==> config.mk <==
export PLATFORM = asap7
export DESIGN_NAME = lisp_io_regs
export DESIGN_NICKNAME = d
export VERILOG_FILES = /design/src/rtl/lisp_io_regs.sv
export SDC_FILE = /design/constraint.sdc
export NUM_CORES = 1
export LEC_CHECK = 0
export ABC_AREA = 1
export BUFFER_PORTS_ARGS = -buffer_cell BUFx2_ASAP7_75t_R
export CAP_MARGIN = 20
export CORE_MARGIN = 3
export CORE_UTILIZATION = 55
export CORNER = TC
export DETAILED_ROUTE_END_ITERATION = 16
export PLACE_DENSITY = 0.84
export REMOVE_ABC_BUFFERS = 1
export SYNTH_ARGS = -nofsm -noshare
export SYNTH_HDL_FRONTEND = slang
export SYNTH_SLANG_ARGS = --single-unit
==> constraint.sdc <==
# times in ps, capacitances in fF
create_clock -name clk -period 570 [get_ports clk]
set_input_delay 28.5 -clock clk [delete_from_list [all_inputs] [get_ports clk]]
set_output_delay 28.5 -clock clk [all_outputs]
set_load 2 [all_outputs]
==> src/rtl/lisp_io_regs.sv <==
// lisp_io_regs: register-port peripheral for lisp_core.
// LED register, TX FIFO + 8N1 serializer, single-byte RX holding register.
module lisp_io_regs #(
  parameter int CLKS_PER_BIT  = 50,
  parameter int TX_FIFO_DEPTH = 8,
  parameter int LED_WIDTH     = 8
) (
  input  logic                 clk,
  input  logic                 reset_n,
  input  logic [6:0]           register_index,
  input  logic                 register_read,
  input  logic                 register_write,
  input  logic [15:0]          register_write_value,
  output logic [15:0]          register_read_value,
  output logic [LED_WIDTH-1:0] leds,
  output logic                 uart_tx,
  input  logic                 uart_rx
);

  localparam int AW = $clog2(TX_FIFO_DEPTH);
  localparam int CW = $clog2(CLKS_PER_BIT);
  localparam logic [CW-1:0] CMAX  = CW'(CLKS_PER_BIT - 1);
  localparam logic [CW-1:0] CHALF = CW'(CLKS_PER_BIT / 2 - 1);

  typedef enum logic [1:0] {IDLE, START, DATA, STOP} uart_st_t;

  logic sel_tx, sel_led, sel_st, sel_rx;
  assign sel_tx  = register_index == 7'd0;
  assign sel_led = register_index == 7'd1;
  assign sel_st  = register_index == 7'd2;
  assign sel_rx  = register_index == 7'd3;

  logic push_req, st_wr, rx_rd;
  assign push_req = register_write & sel_tx;
  assign st_wr    = register_write & sel_st;
  assign rx_rd    = register_read & sel_rx;

  logic unused_hi;
  assign unused_hi = ^register_write_value[15:8];

  // FIFO
  logic [7:0]  mem [TX_FIFO_DEPTH];
  logic [AW:0] wr_ptr, rd_ptr;
  logic        full, empty, push, pop;

  assign full  = (wr_ptr[AW] != rd_ptr[AW]) &&
                 (wr_ptr[AW-1:0] == rd_ptr[AW-1:0]);
  assign empty = wr_ptr == rd_ptr;
  assign push  = push_req & ~full;

  always_ff @(posedge clk) begin
    if (push) mem[wr_ptr[AW-1:0]] <= register_write_value[7:0];
  end

  always_ff @(posedge clk or negedge reset_n) begin
    if (!reset_n) begin
      wr_ptr <= '0;
      rd_ptr <= '0;
    end else begin
      if (push) wr_ptr <= wr_ptr + 1'b1;
      if (pop)  rd_ptr <= rd_ptr + 1'b1;
    end
  end

  // TX serializer
  uart_st_t        tx_st;
  logic [CW-1:0]   tx_cnt;
  logic [2:0]      tx_bit;
  logic [7:0]      tx_sh;
  logic            tx_busy;

  // Pop from IDLE, or at the end of STOP so frames run back-to-back.
  assign pop = ~empty & ((tx_st == IDLE) |
               ((tx_st == STOP) & (tx_cnt == CMAX)));
  assign tx_busy = (tx_st != IDLE) | ~empty;

  always_ff @(posedge clk or negedge reset_n) begin
    if (!reset_n) begin
      tx_st   <= IDLE;
      tx_cnt  <= '0;
      tx_bit  <= '0;
      tx_sh   <= '0;
      uart_tx <= 1'b1;
    end else begin
      unique case (tx_st)
        IDLE: if (pop) begin
          tx_sh   <= mem[rd_ptr[AW-1:0]];
          tx_cnt  <= '0;
          tx_st   <= START;
          uart_tx <= 1'b0;
        end
        START: if (tx_cnt == CMAX) begin
          tx_cnt  <= '0;
          tx_bit  <= '0;
          tx_st   <= DATA;
          uart_tx <= tx_sh[0];
        end else tx_cnt <= tx_cnt + 1'b1;
        DATA: if (tx_cnt == CMAX) begin
          tx_cnt <= '0;
          if (tx_bit == 3'd7) begin
            tx_st   <= STOP;
            uart_tx <= 1'b1;
          end else begin
            tx_bit  <= tx_bit + 1'b1;
            tx_sh   <= {1'b0, tx_sh[7:1]};
            uart_tx <= tx_sh[1];
          end
        end else tx_cnt <= tx_cnt + 1'b1;
        STOP: if (tx_cnt == CMAX) begin
          tx_cnt <= '0;
          if (pop) begin
            tx_sh   <= mem[rd_ptr[AW-1:0]];
            tx_st   <= START;
            uart_tx <= 1'b0;
          end else tx_st <= IDLE;
        end else tx_cnt <= tx_cnt + 1'b1;
        default: tx_st <= IDLE;
      endcase
    end
  end

  // RX deserializer
  logic [1:0]    rx_sync;
  logic          rx_s, rx_prev, rx_done;
  uart_st_t      rx_st;
  logic [CW-1:0] rx_cnt;
  logic [2:0]    rx_bit;
  logic [7:0]    rx_sh;

  assign rx_s    = rx_sync[1];
  assign rx_done = (rx_st == STOP) & (rx_cnt == CMAX) & rx_s;

  always_ff @(posedge clk or negedge reset_n) begin
    if (!reset_n) begin
      rx_sync <= 2'b11;
      rx_prev <= 1'b1;
      rx_st   <= IDLE;
      rx_cnt  <= '0;
      rx_bit  <= '0;
      rx_sh   <= '0;
    end else begin
      rx_sync <= {rx_sync[0], uart_rx};
      rx_prev <= rx_s;
      unique case (rx_st)
        IDLE: if (rx_prev & ~rx_s) begin
          rx_cnt <= '0;
          rx_st  <= START;
        end
        START: if (rx_cnt == CHALF) begin
          rx_cnt <= '0;
          rx_bit <= '0;
          rx_st  <= rx_s ? IDLE : DATA;
        end else rx_cnt <= rx_cnt + 1'b1;
        DATA: if (rx_cnt == CMAX) begin
          rx_cnt <= '0;
          rx_sh  <= {rx_s, rx_sh[7:1]};
          if (rx_bit == 3'd7) rx_st <= STOP;
          else rx_bit <= rx_bit + 1'b1;
        end else rx_cnt <= rx_cnt + 1'b1;
        STOP: if (rx_cnt == CMAX) begin
          rx_cnt <= '0;
          rx_st  <= IDLE;
        end else rx_cnt <= rx_cnt + 1'b1;
        default: rx_st <= IDLE;
      endcase
    end
  end

  // Registers and read port
  logic        tx_ovf, rx_orun, rx_valid;
  logic [7:0]  rx_data;
  logic [15:0] led_ext, status, rd_mux;

  always_comb begin
    led_ext = '0;
    led_ext[LED_WIDTH-1:0] = leds;
  end

  assign status = {10'd0, tx_busy, rx_orun, tx_ovf,
                   rx_valid, empty, full};

  always_comb begin
    rd_mux = '0;
    unique case (1'b1)
      sel_led: rd_mux = led_ext;
      sel_st:  rd_mux = status;
      sel_rx:  rd_mux = {8'h00, rx_data};
      default: rd_mux = '0;
    endcase
  end

  always_ff @(posedge clk or negedge reset_n) begin
    if (!reset_n) begin
      register_read_value <= '0;
      leds     <= '0;
      tx_ovf   <= 1'b0;
      rx_orun  <= 1'b0;
      rx_valid <= 1'b0;
      rx_data  <= '0;
    end else begin
      if (register_read) register_read_value <= rd_mux;
      if (register_write & sel_led)
        leds <= register_write_value[LED_WIDTH-1:0];
      if (push_req & full) tx_ovf <= 1'b1;
      else if (st_wr & register_write_value[3]) tx_ovf <= 1'b0;
      // A completing frame wins over a same-edge RX_DATA read.
      if (rx_done) begin
        rx_data  <= rx_sh;
        rx_valid <= 1'b1;
      end else if (rx_rd) rx_valid <= 1'b0;
      if (rx_done & rx_valid & ~rx_rd) rx_orun <= 1'b1;
      else if (st_wr & register_write_value[4]) rx_orun <= 1'b0;
    end
  end

endmodule

==> qor.yml, run 1 <==
routing:
  wire_per_inst_um: 1.88
  wl_mm: 2.01
  num_vias: 7275
  drtPass1Iterations: 4
  ant_nets: 0
  remaining_drc_errors: 0
  drt_iter0_drc: 156
  viasPerCell: 6.80
final_layout:
  drive_above_1_share_pct: 16.9
  syn_to_final_growth_pct: 12.5
  layout_commonest_cell: "INVx1"
  n_antenna_cell: 0
  fin_nets: 981
  final_cell_mix: "INVx1, NAND2x1, AO21x1"
  design_area_um2: 126
  utilization_pct: 63.2
sta:
  tightestPinTransition_ps: 211
  fmax_mhz: 2490
  fin_skew_ps: 6.86
  holdWs_ps: 4.77
  setup_viol: 0
  min_period_over_period_pct: 70.6
  tns_ps: 0
  finalCriticalPeriod_ps: 402
  slew_headroom_pct: 34.1
  hold_viol: 0
  maxSlewViolCount: 0
  rsz0062_at_grt: "no"
clock_network:
  clock_latency_ps: 85
  htree_num_levels: 4
  cts_buffers: 17
  clock-sinks: 141
  cts_max_path_buffers: 2
  cts_resized: 0
  path_clk_slew_ps: 16
  cts_setup_buffers: 0
  cts_hold_buf: 25
  cts_tree: "done"
  root_buffer: "BUFx4"
logic_synthesis:
  netlist_instances: 822
  synth_seq_area_share_pct: 42.6
  syn-cell-area_um2: 112
  async_flop_share_pct: 54.6
  yosys_most_used_dff: "DFFASRHQNx1"
  ys_ff_latch: 141
  syn_avg_cell_area_um2: 0.137
  synth_warnings: 1
  yosysUniqueCellTypes: 40
global_route:
  grt_use_total_pct: 5.97
  grt_first_pass_wirelength_mm: 3.23
  overflow: 0
  grt_max_degree: 78
  grt_pass1_vias: 6552
outcome:
  status: "completed"
pwr:
  p_per_area_nw_per_um2: 5520
  p_leak_nw: 104
  ir_drop_v: 0.00214
die:
  rows: 52
  initial_core_util_pct: 56.1
  fp.dieH_um: 20.3
  io_pins: 53
  die-area_um2: 412
  core-area_um2: 200
  fp.dieW_um: 20.3
min_path:
  min_path_type: "primary input to flip-flop"
  min-delay-start: "register_write_value[7]"
setup_path:
  worstSetupStartpointType: "flip-flop"
  worstPathArrival_ps: 469
  cp-end-kind: "flip-flop"
  critPathMaxFanout: 18
  crit_type: "flip-flop to flip-flop"
  crit_path_start: "rd_ptr[2]$_DFFE_PN0P_"
  required_ps: 636
  r2r-start: "rd_ptr[2]$_DFFE_PN0P_"
place:
  globalplace.congestion: 0.562
  dpl_cell_area_um2: 118
  place_hpwl_mm: 1.44
  numPortBuffers: 36
flow_run:
  maxCapViolCount: 0
## cell families after synthesis
| group | count (synthesis) | share of synthesized area [%] |
|---|---|---|
| AOI/OAI and AO/OA | 260 | 25.2 |
| and+or+nand+nor | 237 | 21.2 |
| buffers and inverters | 164 | 8.33 |
| DFF | 141 | 42.6 |
| xor gates and xnor gates | 18 | 2.61 |
| other | 2 | 0.0778 |
## Yosys cell counts, types with 10 or more instances
cell type | count | area [um^2]
NOR2x1 | 58 | 5.07
NAND2x1 | 108 | 9.45
OAI21x1 | 95 | 11.1
DFFASRHQNx1 | 77 | 29.2
AO21x1 | 100 | 8.75
NAND3x1 | 22 | 3.53
INVx1 | 122 | 5.34
XOR2x2 | 13 | 2.08
AOI21x1 | 18 | 2.10
BUFx2 | 29 | 2.11
DFFHQNx1 | 64 | 18.7
OA21x2 | 16 | 1.63
AND3x1 | 10 | 0.875
## sequential cells by signal (all words and copies together), names as in the netlist, 2 cells and up
signal               count
rx_data                  8
leds                     8
mem                     64
wr_ptr                   4
tx_st                    2
tx_sh                    8
rx_sync                  2
rx_sh                    8
rx_st                    2
register_read_value      8
tx_cnt                   6
rx_bit                   3
rx_cnt                   6
rd_ptr                   4
tx_bit                   3
## routing by layer
layer	global-route usage [%]	up-vias	wire length [um]
M5	1.23	0	35
M2	14.2	4030	799
M6	0	0	0
M1	-	2824	-
M4	1.59	36	182
M3	11.8	385	990
M7	0	-	0
## path summary, 6_finish.rpt
path | end | slack, ps | cells past startpoint
worst max-delay path | mem[1][7]$_DFFE_PP_ | 168 | 7
worst min-delay path | mem[5][7]$_DFFE_PP_ | 5 | 4
worst max register to register | mem[1][7]$_DFFE_PP_ | 168 | 7
worst min register to register | rx_sync[1]$_DFF_PN1_ | 47 | 1
max in group asynchronous | uart_tx$_DFFE_PN1P_ | 432 | 6
min in group asynchronous | rx_cnt[3]$_DFFE_PN0P_ | 19 | 6
## stage by stage
step                      total power [mW]  setup slack (ps)  instances
after floorplan                      0.361              84.4        866
after global placement               0.379               178       1011
after detailed placement             0.381               175       1011
after CTS                            0.700               173       1068
after global routing                 0.715               157       1070
final                                0.698               168       1070
## worst max-delay path, stage by stage (launching register included)
cell and delay (ps):
DFFASRHQNx1 117, XNOR2x1 48, NAND3x1 25, OAI21x1 48, NOR2x2 58, NAND2x2 53, NAND2x1 20, OAI21x1 11
## power by group
part	switching, mW	internal (mW)
Sequential	0.0141	0.252
Clock	0.131	0.189
Combinational	0.0693	0.0416
Total	0.214	0.484
## layout make-up
| type | count | area, um^2 |
|---|---|---|
| clock buffers | 21 | 4.80 |
| clock inverters | 11 | 1.31 |
| inverters | 125 | 5.55 |
| repair buffers | 68 | 5.09 |
| fillers | 1008 | 73.7 |
| well taps | 104 | 3.03 |
| multi-input cells | 515 | 55.1 |
| tie cells | 85 | 3.72 |
| flip-flops and latches | 141 | 47.9 |
Note: power is estimated with default switching activity, not from simulation.
==> inputs of run 2 (changes only) <==
--- a/config.mk
+++ b/config.mk
@@ -5,7 +5,7 @@
 export SDC_FILE = /design/constraint.sdc
 export NUM_CORES = 1
 export LEC_CHECK = 0
-export ABC_AREA = 1
+export ABC_AREA = 0
 export BUFFER_PORTS_ARGS = -buffer_cell BUFx2_ASAP7_75t_R
 export CAP_MARGIN = 20
 export CORE_MARGIN = 3
==> constraint.sdc (replaced) <==
# times in ps, capacitances in fF
create_clock -name clk -period 410 [get_ports clk]
set_input_delay 20.5 -clock clk [delete_from_list [all_inputs] [get_ports clk]]
set_output_delay 20.5 -clock clk [all_outputs]
set_load 2 [all_outputs]
==> run 2 against run 1 <==
  * Combinational power is 6% higher
  * Clock power up 29%
  * Utilization up 1.1 points
  * Die area is 2.8% lower
  * Worst hold slack worse by 0.21 ps
  * Largest power group unchanged
  * Sequential cell count unchanged
  * Power is 34% higher
==> qor.yml, run 2 <==
logic_synthesis:
  synth_most_common_cell: "INVx1"  # unchanged
  synth_warnings: 1  # unchanged
  yosys_most_used_dff: "DFFASRHQNx1"  # unchanged
  syn-cell-area_um2: 108  # was 112 um^2
  ys_top_cells_by_area: "DFFASRHQNx1, DFFHQNx1, NAND2x1"  # was DFFASRHQNx1, DFFHQNx1, OAI21x1
  synth_top_area_share_pct: 27.0  # was 26.0%
  async_flop_share_pct: 54.6  # unchanged
  ys_ff_latch: 141  # unchanged
  yosys.area.top_type: "DFFASRHQNx1"  # unchanged
  syn_avg_cell_area_um2: 0.139  # was 0.137 um^2
  synth_seq_area_share_pct: 44.3  # was 42.6%
  yosysUniqueCellTypes: 41  # was 40
  synth_common_cells: "INVx1, DFFASRHQNx1, NAND2x1"  # was INVx1, NAND2x1, AO21x1
  netlist_instances: 775  # was 822
routing:
  drt_iter0_drc: 221  # was 156
  wl_mm: 2.02  # was 2.01 mm
  ant_nets: 0  # unchanged
  num_vias: 7112  # was 7275
  wire_per_inst_um: 1.99  # was 1.88 um
  viasPerCell: 7.03  # was 6.80
  drtPass1Iterations: 4  # unchanged
  remaining_drc_errors: 0  # unchanged
clock_network:
  cts_resized: 0  # unchanged
  htree_num_levels: 4  # unchanged
  cts_setup_buffers: 0  # unchanged
  path_clk_slew_ps: 16  # about the same
  cts_buffers: 17  # unchanged
  clock_latency_ps: 87  # was 85 ps
  cts_tree: "done"  # unchanged
  clock-sinks: 141  # unchanged
  cts_max_path_buffers: 2  # unchanged
  root_buffer: "BUFx4"  # unchanged
sta:
  setup_viol: 0  # unchanged
  fin_skew_ps: 7.64  # was 6.86 ps
  tightestPinTransition_ps: 181  # was 211 ps
  finalWorstSetupSlack_ps: 80.6  # was 168 ps
  slew_headroom_pct: 43.3  # was 34.1%
  maxSlewViolCount: 0  # unchanged
  finalCriticalPeriod_ps: 329  # was 402 ps
  fmax_mhz: 3040  # was 2490 MHz
  hold_viol: 0  # unchanged
  rsz0062_at_grt: "no"  # unchanged
  min_period_over_period_pct: 80.3  # was 70.6%
  tns_ps: 0  # unchanged
global_route:
  grt_max_degree: 64  # was 78
  grt_pass1_vias: 6460  # was 6552
  overflow: 0  # unchanged
  grt_first_pass_wirelength_mm: 3.23  # about the same
  grt_use_total_pct: 6.05  # was 5.97%
place:
  numPortBuffers: 36  # unchanged
  globalplace.congestion: 0.549  # was 0.562
  placedCellCount: 944  # was 1011
  post-place-ws_ps: 86.8  # was 175 ps
  place_hpwl_mm: 1.38  # was 1.44 mm
setup_path:
  cp-end-kind: "flip-flop"  # unchanged
  required_ps: 485  # was 636 ps
  worstSetupStartpointType: "flip-flop"  # unchanged
  crit_type: "flip-flop to flip-flop"  # unchanged
  critPathMaxFanout: 25  # was 18
  endpoint: "tx_sh[4]$_DFFE_PN0P_"  # was mem[1][7]$_DFFE_PP_
  r2r-end: "tx_sh[4]$_DFFE_PN0P_"  # was mem[1][7]$_DFFE_PP_
  crit_path_start: "rd_ptr[1]$_DFFE_PN0P_"  # was rd_ptr[2]$_DFFE_PN0P_
  reg2regPathDepth: 6  # was 7
  worstPathArrival_ps: 404  # was 469 ps
  rrSetupSlack_ps: 81  # was 168 ps
  r2r-start: "rd_ptr[1]$_DFFE_PN0P_"  # was rd_ptr[2]$_DFFE_PN0P_
final_layout:
  syn_to_final_growth_pct: 12.0  # was 12.5%
  n_fill_cell: 935  # was 1008
  fin_nets: 926  # was 981
  final_cell_mix: "INVx1, DFFASRHQNx1, TIEHIx1"  # was INVx1, NAND2x1, AO21x1
  layout_commonest_cell: "INVx1"  # unchanged
  largest_reg_flops: 64  # unchanged
  utilization_pct: 64.3  # was 63.2%
  drive_above_1_share_pct: 29.5  # was 16.9%
  n_antenna_cell: 0  # unchanged
  fin_cells: 1011  # was 1070
pwr:
  p_per_area_nw_per_um2: 7720  # was 5520 nW/um^2
  ir_drop_v: 0.00268  # was 0.00214 V
  p_leak_nw: 103  # was 104 nW
die:
  die-area_um2: 400  # was 412 um^2
  fp.dieH_um: 20.0  # was 20.3 um
  fp.dieW_um: 20.0  # was 20.3 um
  core-area_um2: 188  # was 200 um^2
  initial_core_util_pct: 57.4  # was 56.1%
  io_pins: 53  # unchanged
  rows: 50  # was 52
outcome:
  status: "completed"  # unchanged
flow_run:
  maxCapViolCount: 0  # unchanged
min_path:
  min_path_type: "primary input to flip-flop"  # unchanged
-- run 2: cell count changes after synthesis, moves of 17 or more --
cell	previous run	this run
AND3x1	10	27
OAI21x1	95	9
OR3x1	8	32
INVx1	122	90
NAND2x1	108	69
AO21x1	100	63
NAND3x1	22	0
OA211x2	0	50
-- run 2: layout make-up --
cell class	instances	area [um^2]	area share (%)
clock buffer	20	4.21	3.49
sequential	141	47.9	39.6
multi-input combinational	479	50.1	41.4
inverter	90	3.94	3.26
clock inverter	12	1.82	1.51
timing repair buffer	84	6.31	5.22
tap	100	2.92	2.41
tie	85	3.72	3.08
-- run 2: kinds of logic after synthesis --
group                     share of synthesized area, %
AOI/OAI and AO/OA                                 21.1
and+or+nand+nor                                   22.3
DFF                                               44.3
xor gates and xnor gates                          3.01
other                                           0.0811
buffers and inverters                             9.16
-- run 2: worst min path at each step --
stage / cells past startpoint / slack [ps] / endpoint / start
floorplan: 0 / -6 / rx_prev$_DFF_PN1_ / reset_n
global placement: 1 / 26 / rx_sync[0]$_DFF_PN1_ / uart_rx
detailed placement: 1 / 26 / rx_sync[0]$_DFF_PN1_ / uart_rx
CTS: 5 / 0.5 / register_read_value[4]$_DFFE_PN0P_ / register_index[1]
global route: 5 / 1 / tx_ovf$_DFFE_PN0P_ / register_write
finish: 5 / 5 / tx_ovf$_DFFE_PN0P_ / register_write
-- run 2: power breakdown --
part / internal (mW) / switching [mW] / leakage, nW
registers: 0.374 / 0.0270 / 26.6
logic: 0.0553 / 0.0626 / 69.0
clock network: 0.232 / 0.181 / 7.80
-- run 2: per-layer routing --
metal	wire, um	GRT usage (%)	vias to the layer above
M1	-	-	2761
M2	752	14.4	3864
M3	970	11.5	439
M4	227	1.79	48
M5	65	1.76	0
M6	0	0	0
M7	0	0	-
-- run 2: what timing repair did --
| item | 4_1_cts | 5_1_grt |
|---|---|---|
| setup endpoints to repair | 0 | 0 |
| hold buffers | 34 | 1 |
| hold endpoints to repair | 111 | 1 |
-- run 2: metrics by stage --
step                      power [mW]  hold slack (ps)  cell area (um^2)
final                          0.933             4.56               121
after global routing           0.958             1.15               121
after CTS                      0.934            0.529               121
after detailed placement       0.523             26.1               112
after global placement         0.520             26.0               112
after floorplan                0.492            -6.17               106
-- run 2: worst max-delay path, cell delays in order (launching register included) --
cell	delay, ps
DFFASRHQNx1	72
BUFx3	48
INVx1	56
OA211x2	60
OR3x1	36
AO31x2	23
AO21x1	19
==> inputs of run 3 (changes only) <==
--- a/config.mk
+++ b/config.mk
@@ -5,14 +5,14 @@
 export SDC_FILE = /design/constraint.sdc
 export NUM_CORES = 1
 export LEC_CHECK = 0
-export ABC_AREA = 0
+export ABC_AREA = 1
 export BUFFER_PORTS_ARGS = -buffer_cell BUFx2_ASAP7_75t_R
 export CAP_MARGIN = 20
 export CORE_MARGIN = 3
 export CORE_UTILIZATION = 55
 export CORNER = TC
 export DETAILED_ROUTE_END_ITERATION = 16
-export PLACE_DENSITY = 0.84
+export PLACE_DENSITY = 0.87
 export REMOVE_ABC_BUFFERS = 1
 export SYNTH_ARGS = -nofsm -noshare
 export SYNTH_HDL_FRONTEND = slang
==> constraint.sdc (replaced) <==
# times in ps, capacitances in fF
create_clock -name clk -period 280 [get_ports clk]
set_input_delay 14 -clock clk [delete_from_list [all_inputs] [get_ports clk]]
set_output_delay 14 -clock clk [all_outputs]
set_load 2 [all_outputs]
==> run 3 against run 2 <==
  * The flow now finishes with violations (setup timing)
  * Power up 56%
  * First-iteration DRC count fell by 49%
  * Worst hold slack lost 1.2 ps
  * Non-clock buffer count is 96 higher
  * Wire length increased by 15%
  * Final area up 15%
  * Critical endpoint is now mem[5][1]$_DFFE_PP_
==> qor.yml, run 3 (same netlist as run 1, synthesis figures left out) <==
die:
  rows: 52  # was 50
  fp.dieH_um: 20.3  # was 20.0 um
  fp.dieW_um: 20.3  # was 20.0 um
  io_pins: 53  # unchanged
  initial_core_util_pct: 56.1  # was 57.4%
  die-area_um2: 412  # was 400 um^2
  core-area_um2: 200  # was 188 um^2
final_layout:
  drive_above_1_share_pct: 28.1  # was 29.5%
  syn_to_final_growth_pct: 23.4  # was 12.0%
  n_antenna_cell: 0  # unchanged
  fin_nets: 1093  # was 926
  layout_commonest_cell: "INVx1"  # unchanged
  n_fill_cell: 903  # was 935
  utilization_pct: 69.3  # was 64.3%
  largest_reg_flops: 64  # unchanged
  final_cell_mix: "INVx1, AO21x1, OAI21x1"  # was INVx1, DFFASRHQNx1, TIEHIx1
routing:
  ant_nets: 0  # unchanged
  viasPerCell: 6.70  # was 7.03
  drtPass1Iterations: 3  # was 4
  wl_mm: 2.31  # was 2.02 mm
  drt_iter0_drc: 112  # was 221
  route.m3.wl_mm: 1.21  # was 970 um
  wl_m2_um: 809  # was 752 um
  remaining_drc_errors: 0  # unchanged
  wl_m4_um: 245  # was 227 um
  num_vias: 7924  # was 7112
  wire_per_inst_um: 1.96  # was 1.99 um
sta:
  fmax_mhz: 3440  # was 3040 MHz
  finalCriticalPeriod_ps: 291  # was 329 ps
  tightestPinTransition_ps: 118  # was 181 ps
  rsz0062_at_grt: "yes"  # was no
  setup_viol: 52  # was 0
  finalWorstSetupSlack_ps: -10.8  # was 80.6 ps
  hold_viol: 0  # unchanged
  min_period_over_period_pct: 104  # was 80.3%
  fin_skew_ps: 5.73  # was 7.64 ps
  maxSlewViolCount: 0  # unchanged
  slew_headroom_pct: 63.1  # was 43.3%
outcome:
  status: "finished with violations"  # was completed
  violations: "setup timing"
setup_path:
  critPathMaxFanout: 8  # was 25
  cpMaxStageDelayCell: "DFFASRHQNx1"  # unchanged
  path_cells: "XNOR2x1 > NAND3x1 > OAI21x1 > NOR2x2 > NAND2x2 > BUFx3 > OAI21x1"  # was BUFx3 > INVx1 > OA211x2 > OR3x1 > AO31x2 > AO21x1
  cp-end-kind: "flip-flop"  # unchanged
  crit_type: "flip-flop to flip-flop"  # unchanged
  cpMostUsedCell: "OAI21x1"
  worstPathArrival_ps: 366  # was 404 ps
  required_ps: 355  # was 485 ps
  critPathMaxStageDelay_ps: 67  # was 72 ps
  worstSetupStartpointType: "flip-flop"  # unchanged
clock_network:
  path_clk_slew_ps: 16  # about the same
  cts_buffers: 17  # unchanged
  cts_max_path_buffers: 2  # unchanged
  clock-sinks: 141  # unchanged
  clock_latency_ps: 85  # was 87 ps
  htree_num_levels: 4  # unchanged
  root_buffer: "BUFx4"  # unchanged
  cts_tree: "done"  # unchanged
pwr:
  ir_drop_v: 0.00400  # was 0.00268 V
  p_clk_share_pct: 44.5  # was 44.3%
  p_leak_nw: 131  # was 103 nW
  switching_share_pct: 29.2  # was 29.0%
  p_int_mw: 1.03  # was 0.662 mW
  p_sw_mw: 0.424  # was 0.271 mW
  p_seq_share_pct: 36.8  # was 43.0%
  power_mw: 1.45  # was 0.933 mW
  comb_power_share_pct: 18.7  # was 12.7%
  p_per_area_nw_per_um2: 10500  # was 7720 nW/um^2
flow_run:
  maxCapViolCount: 0  # unchanged
global_route:
  grt_first_pass_wirelength_mm: 3.52  # was 3.23 mm
  grt_pass1_vias: 7073  # was 6460
  grt_max_degree: 32  # was 64
  grt_use_total_pct: 6.52  # was 6.05%
  overflow: 0  # unchanged
min_path:
  min_path_type: "primary input to async pin"  # was primary input to flip-flop
place:
  place_hpwl_mm: 1.60  # was 1.38 mm
  globalplace.congestion: 0.572  # was 0.549
  numPortBuffers: 36  # unchanged
  post-place-ws_ps: -10.0  # was 86.8 ps
run 3: worst paths after layout:
| kind | slack (ps) | depth (start not counted) | startpoint | end |
|---|---|---|---|---|
| hold / removal | 3 | 5 | reset_n | register_read_value[2]$_DFFE_PN0P_ |
| min in group clk | 4 | 4 | register_read | register_read_value[2]$_DFFE_PN0P_ |
| setup / recovery | -11 | 7 | rd_ptr[2]$_DFFE_PN0P_ | mem[5][1]$_DFFE_PP_ |
| max in group asynchronous | 186 | 5 | reset_n | uart_tx$_DFFE_PN1P_ |
| hold reg to reg | 47 | 1 | rx_sync[0]$_DFF_PN1_ | rx_sync[1]$_DFF_PN1_ |
| setup reg to reg | -11 | 7 | rd_ptr[2]$_DFFE_PN0P_ | mem[5][1]$_DFFE_PP_ |
run 3: area by class of cell:
| class | instances | area [um^2] | share of cell area (%) |
|---|---|---|---|
| Tie cell | 85 | 3.72 | 2.68 |
| Inverter | 125 | 5.58 | 4.03 |
| Sequential cell | 141 | 47.9 | 34.5 |
| Tap cell | 104 | 3.03 | 2.19 |
| Timing Repair Buffer | 180 | 15.9 | 11.5 |
| Multi-Input combinational cell | 515 | 56.7 | 40.9 |
| Clock inverter | 7 | 0.539 | 0.389 |
| Clock buffer | 25 | 5.31 | 3.83 |
run 3: layer usage:
layer  share of wire, %  track usage [%]  vias up
M1                    -                -     3047
M2                   35             14.9     4364
M3                   52             13.5      465
M4                   11             1.80       48
M5                  1.9             1.28        0
M6                    0                0        0
M7                    0                0        -
run 3: timing repair:
item | CTS | global route
hold buffers | 40 | 0
resized for setup | 6 | 32
setup endpoints to repair | 44 | 66
gates cloned | 0 | 2
hold endpoints to repair | 107 | 0
pin swaps | 5 | 7
setup buffers | 7 | 23
run 3: power groups by stage:
stage	Combinational [mW]	Sequential, mW	Clock (mW)
after global placement	0.253	0.547	0
after detailed placement	0.257	0.547	0
after CTS	0.267	0.534	0.648
final	0.271	0.535	0.647
after floorplan	0.179	0.555	0
after global routing	0.284	0.535	0.667
run 3: worst max-delay path, delay by kind of cell, from the launching register on:
kind	cells	cell delay, ps
AND/OR/NAND/NOR	3	102
flip-flops	1	67
AO/OA/AOI/OAI	2	48
XOR/XNOR	1	33
buffers and inverters	1	27
run 3: stage by stage:
| stage | cell area [um^2] | hold WS [ps] | std cells | setup TNS (ps) |
|---|---|---|---|---|
| floorplan | 112 | -12.7 | 866 | -11441 |
| global placement | 125 | 19.7 | 1078 | -18.9 |
| detailed placement | 125 | 20.1 | 1078 | -166 |
| CTS | 135 | 1.32 | 1157 | -35.0 |
| global route | 139 | 2.16 | 1182 | -738 |
| finish | 139 | 3.33 | 1182 | -369 |
